<file path="src/rtl/slot_result_display.sv">
// Result end of the four-reel slot: waits for the reels to settle, latches and scores
// the digits, and drives a multiplexed 4-digit seven-segment display (blinks on a jackpot).
module slot_result_display #(
  parameter int SETTLE_CYCLES = 48,
  parameter int SCAN_DIV      = 17,
  parameter int BLINK_DIV     = 25
) (
  input  logic       clk,
  input  logic       reset,
  input  logic       stopInt,
  input  logic [3:0] randNum1,
  input  logic [3:0] randNum2,
  input  logic [3:0] randNum3,
  input  logic [3:0] randNum4,
  output logic [6:0] seg,
  output logic [3:0] an,
  output logic       result_valid,
  output logic [2:0] match_count,
  output logic       jackpot
);

  localparam int SW = $clog2(SETTLE_CYCLES);

  typedef enum logic [1:0] {
    IDLE   = 2'd0,
    SETTLE = 2'd1,
    LATCH  = 2'd2,
    SHOW   = 2'd3
  } state_e;

  state_e               state_q, state_d;
  logic [SW-1:0]        settle_cnt_q, settle_cnt_d;
  logic [SCAN_DIV-1:0]  scan_cnt_q, scan_cnt_d;
  logic [BLINK_DIV-1:0] blink_cnt_q, blink_cnt_d;
  logic [15:0]          digits_q, digits_d;
  logic                 result_valid_q, result_valid_d;
  logic [2:0]           match_count_q, match_count_d;
  logic                 jackpot_q, jackpot_d;
  logic [6:0]           seg_q, seg_d;
  logic [3:0]           an_q, an_d;

  logic [15:0] live_digits;
  logic [15:0] src_digits;
  logic [1:0]  sel;
  logic [3:0]  cur_digit;
  logic [2:0]  score_w;
  logic        blank;

  // Largest group of equal digits; digits packed {d1,d2,d3,d4}.
  function automatic logic [2:0] score(input logic [15:0] d);
    logic [2:0] best;
    logic [2:0] cnt;
    best = 3'd1;
    for (int i = 0; i < 4; i++) begin
      cnt = 3'd0;
      for (int j = 0; j < 4; j++) begin
        cnt = cnt + {2'b00, (d[i*4 +: 4] == d[j*4 +: 4])};
      end
      if (cnt > best) best = cnt;
    end
    return best;
  endfunction

  function automatic logic [6:0] glyph(input logic [3:0] v);
    logic [6:0] g;
    case (v)
      4'd0:    g = 7'b1000000;
      4'd1:    g = 7'b1111001;
      4'd2:    g = 7'b0100100;
      4'd3:    g = 7'b0110000;
      4'd4:    g = 7'b0011001;
      4'd5:    g = 7'b0010010;
      4'd6:    g = 7'b0000010;
      4'd7:    g = 7'b1111000;
      4'd8:    g = 7'b0000000;
      4'd9:    g = 7'b0010000;
      default: g = 7'b0111111;
    endcase
    return g;
  endfunction

  assign live_digits = {randNum1, randNum2, randNum3, randNum4};
  assign score_w     = score(digits_q);

  // Next state; dropping stopInt wins over every other transition.
  always_comb begin
    state_d      = state_q;
    settle_cnt_d = settle_cnt_q;
    case (state_q)
      IDLE: begin
        if (stopInt) begin
          state_d      = SETTLE;
          settle_cnt_d = '0;
        end
      end
      SETTLE: begin
        if (!stopInt) begin
          state_d = IDLE;
        end else if (settle_cnt_q == SW'(SETTLE_CYCLES - 1)) begin
          state_d = LATCH;
        end else begin
          settle_cnt_d = settle_cnt_q + 1'b1;
        end
      end
      LATCH: begin
        state_d = stopInt ? SHOW : IDLE;
      end
      SHOW: begin
        if (!stopInt) state_d = IDLE;
      end
      default: state_d = IDLE;
    endcase
  end

  // Digits are captured on entry to LATCH so the display shows them during LATCH;
  // the score of those digits is registered on the LATCH -> SHOW edge.
  always_comb begin
    digits_d       = digits_q;
    result_valid_d = result_valid_q;
    match_count_d  = match_count_q;
    jackpot_d      = jackpot_q;
    if (state_q == SETTLE && state_d == LATCH) digits_d = live_digits;
    if (state_d == IDLE) begin
      result_valid_d = 1'b0;
      match_count_d  = 3'd0;
      jackpot_d      = 1'b0;
    end else if (state_q == LATCH && state_d == SHOW) begin
      result_valid_d = 1'b1;
      match_count_d  = score_w;
      jackpot_d      = (score_w == 3'd4);
    end
  end

  always_comb begin
    scan_cnt_d  = scan_cnt_q + 1'b1;
    blink_cnt_d = (state_q == SHOW) ? blink_cnt_q + 1'b1 : '0;
    src_digits  = (state_q == LATCH || state_q == SHOW) ? digits_q : live_digits;
    sel         = scan_cnt_q[SCAN_DIV-1 -: 2];
    cur_digit   = src_digits[{sel, 2'b00} +: 4];
    blank       = (state_q == SHOW) && jackpot_q && blink_cnt_q[BLINK_DIV-1];
    seg_d       = blank ? 7'h7F : glyph(cur_digit);
    an_d        = blank ? 4'hF : ~(4'b0001 << sel);
  end

  always_ff @(posedge clk or negedge reset) begin
    if (!reset) begin
      state_q        <= IDLE;
      settle_cnt_q   <= '0;
      scan_cnt_q     <= '0;
      blink_cnt_q    <= '0;
      digits_q       <= '0;
      result_valid_q <= 1'b0;
      match_count_q  <= 3'd0;
      jackpot_q      <= 1'b0;
      seg_q          <= 7'h7F;
      an_q           <= 4'hF;
    end else begin
      state_q        <= state_d;
      settle_cnt_q   <= settle_cnt_d;
      scan_cnt_q     <= scan_cnt_d;
      blink_cnt_q    <= blink_cnt_d;
      digits_q       <= digits_d;
      result_valid_q <= result_valid_d;
      match_count_q  <= match_count_d;
      jackpot_q      <= jackpot_d;
      seg_q          <= seg_d;
      an_q           <= an_d;
    end
  end

  assign seg          = seg_q;
  assign an           = an_q;
  assign result_valid = result_valid_q;
  assign match_count  = match_count_q;
  assign jackpot      = jackpot_q;

endmodule

</file>
<file path="config.mk">
export PLATFORM = asap7
export DESIGN_NAME = slot_result_display
export DESIGN_NICKNAME = d
export VERILOG_FILES = /design/src/rtl/slot_result_display.sv
export SDC_FILE = /design/constraint.sdc
export NUM_CORES = 1
export LEC_CHECK = 0
export BUFFER_PORTS_ARGS = -buffer_cell BUFx2_ASAP7_75t_R
export CELL_PAD_IN_SITES_DETAIL_PLACEMENT = 1
export CELL_PAD_IN_SITES_GLOBAL_PLACEMENT = 1
export CORE_MARGIN = 2.5
export CORE_UTILIZATION = 45
export CORNER = TC
export CTS_CLUSTER_SIZE = 28
export DETAILED_ROUTE_END_ITERATION = 8
export GPL_ROUTABILITY_DRIVEN = 0
export PLACE_DENSITY_LB_ADDON = 0.3
export SYNTH_ARGS = -nofsm -noshare
export SYNTH_HDL_FRONTEND = slang
export SYNTH_SLANG_ARGS = --single-unit
export TNS_END_PERCENT = 1
</file>
<file path="constraint.sdc">
# times in ps, capacitances in fF
create_clock -name clk -period 510 [get_ports clk]
set_input_delay 25.5 -clock clk [delete_from_list [all_inputs] [get_ports clk]]
set_output_delay 25.5 -clock clk [all_outputs]
set_load 3 [all_outputs]
</file>
<file path="asap7_excerpts/config.mk">
# From asap7/config.mk (excerpt)
# The design's config.mk overrides what is set with ?=.
export DONT_USE_CELLS          = *x1p*_ASAP7* *xp*_ASAP7*
export DONT_USE_CELLS          += SDF* ICG*
export MIN_ROUTING_LAYER       ?= M2
export MIN_CLK_ROUTING_LAYER   ?= M4
export MAX_ROUTING_LAYER       ?= M7
</file>
<file path="asap7_excerpts/tech.lef">
# From asap7/lef/asap7_tech_1x_201209.lef (excerpt)
LAYER M2
  TYPE ROUTING ;
  DIRECTION HORIZONTAL ;
  WIDTH 0.018 ;
  PITCH 0.045 0.036 ;
END M2
LAYER M3
  TYPE ROUTING ;
  DIRECTION VERTICAL ;
  PITCH 0.036 ;
  WIDTH 0.018 ;
END M3
LAYER M4
  TYPE ROUTING ;
  DIRECTION HORIZONTAL ;
  PITCH 0.048 ;
  WIDTH 0.024 ;
END M4
LAYER M5
  TYPE ROUTING ;
  DIRECTION VERTICAL ;
  PITCH 0.048 ;
  WIDTH 0.024 ;
END M5
LAYER M6
  TYPE ROUTING ;
  DIRECTION HORIZONTAL ;
  PITCH 0.064 ;
  WIDTH 0.032 ;
END M6
LAYER M7
  TYPE ROUTING ;
  DIRECTION VERTICAL ;
  PITCH 0.064 ;
  WIDTH 0.032 ;
  TYPE ROUTING ;
  DIRECTION VERTICAL ;
END M7
# From asap7/lef/asap7sc7p5t_28_R_1x_220121a.lef (excerpt)
SITE asap7sc7p5t
  CLASS CORE ;
  SIZE 0.054 BY 0.270 ;
END asap7sc7p5t
</file>
<file path="asap7_excerpts/setRC.tcl">
# From asap7/setRC.tcl (excerpt)
# kohm/um and fF/um, for estimates until the routed wires are extracted.
set_layer_rc -layer M2 -resistance 4.62311E-02 -capacitance 1.84542E-01
set_layer_rc -layer M3 -resistance 3.63251E-02 -capacitance 1.53955E-01
set_layer_rc -layer M4 -resistance 2.03083E-02 -capacitance 1.89434E-01
set_layer_rc -layer M5 -resistance 1.93005E-02 -capacitance 1.71593E-01
set_layer_rc -layer M6 -resistance 1.18619E-02 -capacitance 1.76146E-01
set_layer_rc -layer M7 -resistance 1.25311E-02 -capacitance 1.47030E-01
set_wire_rc -signal -resistance 3.23151E-02 -capacitance 1.73323E-01
set_wire_rc -clock -resistance 5.13971E-02 -capacitance 1.44549E-01
</file>
<file path="asap7_excerpts/cells.lib">
/* Parts of the Liberty data used for synthesis and timing (excerpt, values as in the source).
   Cells: for some kinds of gate, the type with the most total area after synthesis (run 1). Some
   cells of the worst setup path after layout (run 1) are included. Delay tables are given for some
   arcs of that path. Where several tables fit an arc's edges, the slowest sets its delay; tables
   that set no delay on this path are left out. Further tables are examples, with their first few
   index points only. Units and nominal conditions, the same in each file, are given once.
   Everything else is left out. */
/* asap7/lib/NLDM/asap7sc7p5t_SEQ_RVT_TT_nldm_220123.lib */
library (asap7sc7p5t_SEQ_RVT_TT_nldm_220123) {
  delay_model : table_lookup;
  capacitive_load_unit (1,ff);
  leakage_power_unit : "1pW";
  time_unit : "1ps";
  voltage_unit : "1V";
  nom_temperature : 25;
  nom_voltage : 0.7;
  operating_conditions (PVT_0P7V_25C) {
    process : 1;
    temperature : 25;
    voltage : 0.7;
  }
  lu_table_template (delay_template_7x7) {
    variable_1 : input_net_transition;
    variable_2 : total_output_net_capacitance;
  }
  power_lut_template (passive_power_template_7x1) {
    variable_1 : input_transition_time;
  }
  cell (DFFASRHQNx1_ASAP7_75t_R) {
    area : 0.37908;
    leakage_power () {
      value : 288.555;
    }
    pin (QN) {
      direction : output;
      function : "IQN";
      timing () {
        related_pin : "CLK";
        timing_sense : non_unate;
        timing_type : rising_edge;
        cell_fall (delay_template_7x7) {
          index_1 ("5, 10, 20, 40, 80, 160, 320");
          index_2 ("0.72, 1.44, 2.88, 5.76, 11.52, 23.04, 46.08");
          values ( \
            "52.3163, 58.133, 67.2161, 80.6453, 102.26, 141.037, 216.121", \
            "54.0278, 59.8579, 68.9454, 82.3745, 103.994, 142.767, 217.848", \
            "57.3852, 63.2169, 72.3062, 85.7377, 107.359, 146.133, 221.215", \
            "63.0432, 68.8819, 77.9739, 91.4094, 113.046, 151.79, 226.828", \
            "71.2421, 77.1001, 86.1947, 99.6339, 121.274, 160.028, 235.072", \
            "82.509, 88.3227, 97.4044, 110.844, 132.466, 171.227, 246.26", \
            "97.6352, 103.419, 112.47, 125.896, 147.549, 186.348, 261.403" \
          );
        }
      }
    }
    pin (CLK) {
      direction : input;
      capacitance : 0.462899;
      rise_capacitance : 0.462899;
      fall_capacitance : 0.461096;
      internal_power () {
        when : "(!D * !RESETN * !SETN * !QN)";
        rise_power (passive_power_template_7x1) {
          index_1 ("5, 10, 20");
          values ( \
            "0.267014, 0.264108, 0.259228" \
          );
        }
      }
    }
    pin (D) {
      direction : input;
      capacitance : 0.561679;
      rise_capacitance : 0.561679;
      fall_capacitance : 0.558755;
    }
    pin (RESETN) {
      direction : input;
      capacitance : 0.73979;
      rise_capacitance : 0.73979;
      fall_capacitance : 0.737324;
    }
    pin (SETN) {
      direction : input;
      capacitance : 1.07945;
      rise_capacitance : 1.07724;
      fall_capacitance : 1.07945;
    }
    ff (IQN,IQNN) {
      clear : "!SETN";
      clocked_on : "CLK";
      next_state : "!D";
      preset : "!RESETN";
    }
  }
}
/* asap7/lib/NLDM/asap7sc7p5t_SIMPLE_RVT_TT_nldm_211120.lib.gz */
library (asap7sc7p5t_SIMPLE_RVT_TT_nldm_211120) {
  lu_table_template (delay_template_7x7_x1) {
    variable_1 : input_net_transition;
    variable_2 : total_output_net_capacitance;
  }
  cell (NAND2x1_ASAP7_75t_R) {
    area : 0.08748;
    leakage_power () {
      value : 91.2355;
    }
    pin (Y) {
      direction : output;
      function : "(!A) + (!B)";
    }
    pin (A) {
      direction : input;
      capacitance : 0.990183;
      rise_capacitance : 0.990183;
      fall_capacitance : 0.953971;
    }
    pin (B) {
      direction : input;
      capacitance : 0.990331;
      rise_capacitance : 0.988843;
      fall_capacitance : 0.990331;
    }
  }
  cell (OR5x1_ASAP7_75t_R) {
    area : 0.11664;
    pin (Y) {
      direction : output;
      function : "(A) + (B) + (C) + (D) + (E)";
      timing () {
        related_pin : "E";
        timing_sense : positive_unate;
        timing_type : combinational;
        cell_fall (delay_template_7x7_x1) {
          index_1 ("5, 10, 20, 40, 80, 160, 320");
          index_2 ("0.72, 1.44, 2.88, 5.76, 11.52, 23.04, 46.08");
          values ( \
            "45.4282, 49.9858, 57.2298, 69.0952, 89.6148, 127.793, 202.651", \
            "46.5301, 51.051, 58.3369, 70.1981, 90.7104, 128.885, 203.747", \
            "48.4148, 52.9409, 60.2208, 72.0801, 92.6114, 130.787, 205.631", \
            "51.6454, 56.1852, 63.4548, 75.3126, 95.836, 134.026, 208.878", \
            "56.4926, 61.1164, 68.4875, 80.4544, 101.062, 139.182, 214.048", \
            "62.7173, 67.5539, 75.1443, 87.3886, 108.389, 146.953, 221.826", \
            "71.0968, 76.2651, 84.3625, 97.1768, 118.579, 157.382, 232.573" \
          );
        }
      }
    }
    pin (A) {
      direction : input;
      capacitance : 0.516661;
      rise_capacitance : 0.516661;
      fall_capacitance : 0.515297;
    }
    pin (B) {
      direction : input;
      capacitance : 0.469667;
      rise_capacitance : 0.458156;
      fall_capacitance : 0.469667;
    }
    pin (C) {
      direction : input;
      capacitance : 0.468006;
      rise_capacitance : 0.456165;
      fall_capacitance : 0.468006;
    }
    pin (D) {
      direction : input;
      capacitance : 0.468636;
      rise_capacitance : 0.457041;
      fall_capacitance : 0.468636;
    }
    pin (E) {
      direction : input;
      capacitance : 0.505944;
      rise_capacitance : 0.493509;
      fall_capacitance : 0.505944;
    }
  }
  cell (XNOR2x1_ASAP7_75t_R) {
    area : 0.17496;
    pin (Y) {
      direction : output;
      function : "(A * B) + (!A * !B)";
      timing () {
        related_pin : "B";
        timing_sense : negative_unate;
        timing_type : combinational;
        when : "!A";
        cell_rise (delay_template_7x7_x1) {
          index_1 ("5, 10, 20, 40, 80, 160, 320");
          index_2 ("0.72, 1.44, 2.88, 5.76, 11.52, 23.04, 46.08");
          values ( \
            "10.1242, 13.0372, 18.7106, 29.9087, 52.2029, 96.7051, 185.629", \
            "11.5028, 14.4283, 20.1253, 31.3396, 53.6465, 98.1679, 187.09", \
            "13.9732, 17.0987, 22.7931, 34.0636, 56.2864, 100.843, 189.782", \
            "17.5456, 21.2578, 27.8276, 39.3566, 61.7714, 106.308, 195.071", \
            "22.6463, 27.2954, 35.4204, 49.0913, 72.5696, 117.026, 205.935", \
            "29.7782, 35.7739, 46.3517, 62.8965, 91.4017, 138.868, 228.032", \
            "40.2889, 48.3615, 61.8133, 83.3648, 118.986, 176.064, 270.828" \
          );
        }
      }
    }
    pin (A) {
      direction : input;
      capacitance : 1.51956;
      rise_capacitance : 1.48636;
      fall_capacitance : 1.51956;
    }
    pin (B) {
      direction : input;
      capacitance : 1.51635;
      rise_capacitance : 1.50544;
      fall_capacitance : 1.51635;
    }
  }
  cell (XNOR2x2_ASAP7_75t_R) {
    area : 0.16038;
    leakage_power () {
      value : 236.537;
    }
    pin (Y) {
      direction : output;
      function : "(A * B) + (!A * !B)";
    }
    pin (A) {
      direction : input;
      capacitance : 0.972655;
      rise_capacitance : 0.968393;
      fall_capacitance : 0.972655;
    }
    pin (B) {
      direction : input;
      capacitance : 0.940348;
      rise_capacitance : 0.940348;
      fall_capacitance : 0.83577;
    }
  }
}
</file>
* Use of the excerpt's cells after synthesis (run 1)
** Instances and area
- DFFASRHQNx1 :: count 81, area of all instances 30.705 µm²
- NAND2x1 :: count 61, area of all instances 5.336 µm²
- XNOR2x2 :: count 29, area of all instances 4.651 µm²
- OR5x1 :: count 3, area of all instances 0.350 µm²
- XNOR2x1 :: count 1, area of all instances 0.175 µm²
- types not in the excerpt (22) :: count 231, area of all instances 21.987 µm²
- all cells :: count 406, area of all instances 63.204 µm²

* Worst setup path after layout (run 1), arc by arc
With extracted wires. A load is pins plus wire; the timer also models wire resistance, so a delay can differ from the table's value at that load.
** Start of the path
- Kind :: register to register
- Clock arrival at the launching flip-flop :: 63.7 ps
** Arcs
- DFFASRHQNx1 :: arc CLK -> QN, edges rise -> fall, input wire delay 0.0 ps, slew at the input 24.7 ps, fanout 5, load capacitance 3.92 fF, arc delay 78.3 ps, arrival at the output 142.0 ps
- OR5x1 :: arc E -> Y, edges fall -> fall, input wire delay 0.4 ps, slew at the input 46.5 ps, fanout 5, load capacitance 3.64 fF, arc delay 67.2 ps, arrival at the output 209.6 ps
- OR4x1 :: arc B -> Y, edges fall -> fall, input wire delay 0.4 ps, slew at the input 38.0 ps, fanout 5, load capacitance 4.10 fF, arc delay 56.8 ps, arrival at the output 266.8 ps
- OR4x1 :: arc C -> Y, edges fall -> fall, input wire delay 0.5 ps, slew at the input 38.7 ps, fanout 6, load capacitance 4.26 fF, arc delay 58.3 ps, arrival at the output 325.6 ps
- OR5x1 :: arc E -> Y, edges fall -> fall, input wire delay 0.4 ps, slew at the input 40.0 ps, fanout 4, load capacitance 3.03 fF, arc delay 64.0 ps, arrival at the output 390.0 ps
- OR3x1 :: arc C -> Y, edges fall -> fall, input wire delay 0.2 ps, slew at the input 33.3 ps, fanout 2, load capacitance 2.30 fF, arc delay 40.7 ps, arrival at the output 430.9 ps
- XNOR2x1 :: arc B -> Y, edges fall -> rise, input wire delay 0.2 ps, slew at the input 23.4 ps, fanout 1, load capacitance 1.05 fF, arc delay 16.0 ps, arrival at the output 447.1 ps
- AND2x4 :: arc B -> Y, edges rise -> rise, input wire delay 0.1 ps, slew at the input 19.7 ps, fanout 1, load capacitance 0.65 fF, arc delay 20.5 ps, arrival at the output 467.7 ps
** End of the path
- Arrival :: 467.7 ps
- Data required time :: 557.3 ps
- Setup slack :: 89.6 ps

==> impl_metrics.ini, run 1 <==
[clock_network]
cts_max_level = 3
cts-buffers-inserted = 9
cts_tree = built
post-cts-setup-buffers = 0
postCtsHoldBufs = 35
clock_latency_ps = 64
cts_buffer_depth = 2
clk_pin_slew_ps = 25
cts_resized = 0
cts.sinks = 81
cts_root_buf = BUFx4

[logic_synthesis]
synth_most_common_cell = DFFASRHQNx1
synth_async_sr_flop_share = 1.00
syn-mean-instance-area_um2 = 0.156
ys_types = 27
synth_ff_type = DFFASRHQNx1
synthCells = 406
synth_largest_area_cell = DFFASRHQNx1
synth_common_cells = 81 x DFFASRHQNx1, 61 x NAND2x1, 29 x XNOR2x2, 26 x OA21x2
synthesis.area_um2 = 63.2
synth.top_cell.area_share = 0.486
yosys-top-cells-area = DFFASRHQNx1 49%, NAND2x1 8.4%, XNOR2x2 7.4%
ys_seq_area_frac = 0.486
yosys_warnings = 1
ys_ff_latch = 81

[place]
numPortBuffers = 34
dp_hpwl_um = 874

[route]
antenna_left = 0
firstDrtPassIters = 3
vias_per_cell = 6.48
m2_length_um = 498
drt_iter0_drc = 136
post_drt_wl_per_cell_um = 1.87
drc = 0
wl_m4_um = 79
highest_layer = M5
m3WireLength_um = 604
vias = 4210
finalWirelength_mm = 1.22

[floorplan]
core_um2 = 137
die_h_um = 16.9
die_x_um = 16.9
core.rowCount = 43
boundaryPins = 35
die_area_um2 = 284
initial_utilization = 0.462

[worst_setup_path]
r2r-end = blink_cnt_q[24]
required_ps = 557
end_kind = flop
rrSetupSlack_ps = 90
cp_max_fo = 6
arrival_ps = 468
worst_path_largest_cell_delay_ps = 78
crit_path_cell_trace = OR5x1 -> OR4x1 -> OR4x1 -> OR5x1 -> OR3x1 -> XNOR2x1 -> AND2x4
reg2reg_depth = 7
reg2reg_from = blink_cnt_q[0]
cp-start-kind = flop
cp_slowest_cell = DFFASRHQNx1
crit_type = reg2reg

[sta]
worst_pin_slew_ps = 209
skew_ps = 3.69
period_needed_ps = 420
finalMaxSlewViolations = 0
finalSetupTns_ps = 0
relSlewSlack = 0.347
rsz0062_at_grt = no
max_clock_freq_mhz = 2380
finalCritPeriodShare = 0.824
finalSetupViolations = 0
finalHoldViolCount = 0

[layout]
area_growth_pct = 19.7
insertedDiodeCount = 0
drive_gt1_frac = 0.358
fin_nets = 578
final_util = 0.553

[power]
peakVddDrop_mv = 1.70
p_leak_nw = 58.1
p_total_uw = 284
p_per_area_nw_per_um2 = 3750

[global_route]
grt_pass1_wl_mm = 1.98
grt-ovfl-total = 0
track_usage = 0.0529
grt_pass1_vias = 4117
grt_max_degree = 62

[min_path]
hold_class = in2async

[job]
drv_cap = 0

[status]
status = finished, final reports clean
==> cell usage in the layout (no fill, tap or decap), types with 14 or more instances in the layout <==
cell / netlist / layout
AND2x2: 19 / 19
AND3x1: 25 / 25
AO21x1: 14 / 14
BUFx2: 13 / 71
DFFASRHQNx1: 81 / 81
INVx1: 25 / 25
NAND2x1: 61 / 61
OA21x2: 26 / 26
OR3x1: 19 / 19
OR4x1: 15 / 15
TIEHIx1: 1 / 81
XNOR2x2: 29 / 29
XOR2x2: 15 / 15
==> metal layers <==
metal  GRT usage  vias up
M2         0.119     2421
M1             -     1607
M7             0        -
M5        0.0182        0
M6             0        0
M3         0.104      154
M4        0.0162       28
==> where the power goes <==
| group | switching (mW) | internal, mW |
|---|---|---|
| sequential | 0.00209 | 0.125 |
| clock | 0.0657 | 0.0592 |
| combinational | 0.0184 | 0.0130 |
| total | 0.0862 | 0.198 |
==> metrics by stage <==
step | setup WS (ps) | hold WS (ps) | instances | cell area [um^2]
floorplan | 114 | -1.17 | 486 | 66.7
global placement | 103 | 43.8 | 598 | 71.2
detailed placement | 96.5 | 43.6 | 598 | 71.2
CTS | 89.8 | 0.564 | 649 | 75.6
global route | 80.4 | 2.91 | 650 | 75.6
finish | 89.6 | 5.33 | 650 | 75.6
==> final cells by class <==
type	instances	area, um^2
tie cells	81	3.54
fillers	960	61.0
clock inverters	3	0.248
inverters	25	1.09
flip-flops and latches	81	30.7
multi-input cells	286	30.4
clock buffers	13	1.57
well taps	86	2.51
repair buffers	75	5.54
==> cell families (layout without fill, tap and decap cells) <==
family,count (synthesis),in the layout,synth area share
AO/OA/AOI/OAI,71,71,0.120
XOR/XNOR,45,45,0.114
buffers and inverters,38,116,0.0323
flip-flops,81,81,0.486
other,1,81,0.000692
AND/OR/NAND/NOR,170,170,0.246
==> flip-flops by register name, summed over array words and instances, names as in the netlist <==
signal	count
settle_cnt_q	6
match_count	3
state_q	2
an	4
result_valid	1
digits_q	16
seg	7
scan_cnt_q	17
blink_cnt_q	25
==> worst max-delay path by stage <==
stage,startpoint,endpoint
6_report,blink_cnt_q[0],blink_cnt_q[24]
5_1_grt,blink_cnt_q[0],blink_cnt_q[24]
4_1_cts,blink_cnt_q[0],blink_cnt_q[24]
3_5_place_dp,blink_cnt_q[0],blink_cnt_q[24]
3_3_place_gp,blink_cnt_q[0],blink_cnt_q[24]
2_1_floorplan,blink_cnt_q[0],blink_cnt_q[24]
==> critical path: cells and delay by family, from the launching register on <==
| family | cells | cell delay [ps] |
|---|---|---|
| xor gates and xnor gates | 1 | 16 |
| DFF | 1 | 78 |
| and+or+nand+nor | 6 | 308 |
Note: power is estimated with default switching activity, not from simulation.
==> run 2, diff against run 1 <==
==> constraint.sdc (replaced) <==
# times in ps, capacitances in fF
create_clock -name clk -period 380 [get_ports clk]
set_input_delay 19 -clock clk [delete_from_list [all_inputs] [get_ports clk]]
set_output_delay 19 -clock clk [all_outputs]
set_load 3 [all_outputs]
==> run 2 against run 1 <==
First-iteration DRC count is 29% lower. Clock power up 22%. Via count grew 1.9%. Utilization up 0.87 points. Critical path depth did not move. Largest cell class unchanged. Largest power group unchanged.
==> impl_metrics.ini, run 2 (synthesized netlist as in run 1, its figures left out) <==
[layout]
final_util = 0.562
drive_gt1_frac = 0.373
multi_input_area_um2 = 30.4
largest_reg_flops = 25
reg_top3 = blink_cnt_q: 25 flops, scan_cnt_q: 17 flops, digits_q: 16 flops
stdcell_count = 663
regArea_um2 = 30.7
layout_common_cells = 81 x DFFASRHQNx1, 81 x TIEHIx1, 72 x BUFx2
fin_nets = 591
insertedDiodeCount = 0
area_growth_pct = 21.5
fill_cells = 969
top_register = blink_cnt_q
final_area_um2 = 76.8

[worst_setup_path]
worst_path_largest_cell_delay_ps = 73
crit_type = reg2reg
required_ps = 429
critPathBufInv = 0
cp_slowest_cell = DFFASRHQNx1
crit_path_cell_trace = OR5x1 -> OR4x1 -> OR4x1 -> OR3x1 -> OR2x2 -> OR3x1 -> XNOR2x2
arrival_ps = 419
cp_max_fo = 3
cp-start-kind = flop
reg2reg_depth = 7
cpLargestDelayFamily = simple AND/OR/NAND/NOR gates
crit_cells = 7
end_kind = flop

[clock_network]
cts_tree = built
clk_pin_slew_ps = 30
cts_root_buf = BUFx4
cts-buffers-inserted = 9
cts.sinks = 81
postCtsHoldBufs = 38
cts_max_level = 3
clock_latency_ps = 67
post-cts-setup-buffers = 0
cts_buffer_depth = 2
cts_resized = 0

[route]
m2_length_um = 496
antenna_left = 0
m3WireLength_um = 633
post_drt_wl_per_cell_um = 1.87
wl_m4_um = 74
drc = 0
firstDrtPassIters = 4
finalWirelength_mm = 1.24
drt_iter0_drc = 96
highest_layer = M5
vias_per_cell = 6.47
vias = 4289

[power]
switching_share = 0.346
cellInternalPower_uw = 239
p_leak_nw = 60.3
p_per_area_nw_per_um2 = 4770
seqPwrFrac = 0.466
p_clk_frac = 0.416
pwr-share-comb = 0.118
p_switching_uw = 127
peakVddDrop_mv = 1.97

[place]
dp_hpwl_um = 900
numPortBuffers = 34
place_area_um2 = 72.3
dp.cells = 609
place_ws_ps = 14.9

[min_path]
hold_depth = 4
hold_class = in2reg

[floorplan]
die_area_um2 = 284
core_um2 = 137
boundaryPins = 35
die_h_um = 16.9
die_x_um = 16.9
initial_utilization = 0.462
core.rowCount = 43

[sta]
period_needed_ps = 370
skew_ps = 5.50
max_clock_freq_mhz = 2700
finalMaxSlewViolations = 0
finalCritPeriodShare = 0.975
fin_ws_ps = 9.68
finalSetupViolations = 0
rsz0062_at_grt = no
finalSetupTns_ps = 0
finalHoldViolCount = 0
worst_pin_slew_ps = 123
relSlewSlack = 0.617

[status]
status = finished, final reports clean

[global_route]
grt-ovfl-total = 0
grt_pass1_vias = 4169
track_usage = 0.0536
grt_max_degree = 56
grt_pass1_wl_mm = 2.01

[job]
drv_cap = 0
==> run 2: cell types whose count changed in the layout (fill, tap and decap cells not counted), moves of 2 or more <==
cell	before	now
BUFx3	5	14
BUFx10	2	0
INVx3	1	3
BUFx6f	0	2
==> run 2: final cells by class <==
class / count / area share
flip-flops and latches: 81 / 0.400
repair buffers: 88 / 0.0881
clock inverters: 7 / 0.0114
inverters: 25 / 0.0142
tie cells: 81 / 0.0461
multi-input cells: 286 / 0.396
well taps: 86 / 0.0326
clock buffers: 9 / 0.0120
==> run 2: worst min-delay path, cell delays in order <==
cell	delay (ps)
BUFx2	15
BUFx2	18
BUFx2	18
OA21x2	22
==> run 2: power groups by stage <==
stage                     logic [mW]  registers [mW]  clock network [mW]
after floorplan               0.0233           0.176                   0
after global placement        0.0361           0.176                   0
after detailed placement      0.0366           0.176                   0
after CTS                     0.0432           0.171               0.155
after global routing          0.0462           0.171               0.162
final                         0.0433           0.171               0.152
==> run 2: routing by layer <==
layer	track usage	vias up
M7	0	-
M6	0	0
M5	0.0190	0
M4	0.0141	31
M3	0.110	167
M2	0.117	2458
M1	-	1633
==> run 2: through the flow <==
stage               total power [mW]  hold slack (ps)
finish                         0.366             6.24
global route                   0.379             2.96
CTS                            0.369             5.44
detailed placement             0.213             45.2
global placement               0.212             45.0
floorplan                      0.199            -7.67
==> run 2: path summary, 6_finish.rpt <==
check,start,endpoint,slack (ps)
worst min-delay path,randNum1[2],digits_q[14],6
worst max register to register,scan_cnt_q[2],scan_cnt_q[16],10
min in group asynchronous,reset,seg[1],14
max in group asynchronous,reset,scan_cnt_q[4],275
worst max-delay path,scan_cnt_q[2],scan_cnt_q[16],10
worst min register to register,blink_cnt_q[4],blink_cnt_q[4],69
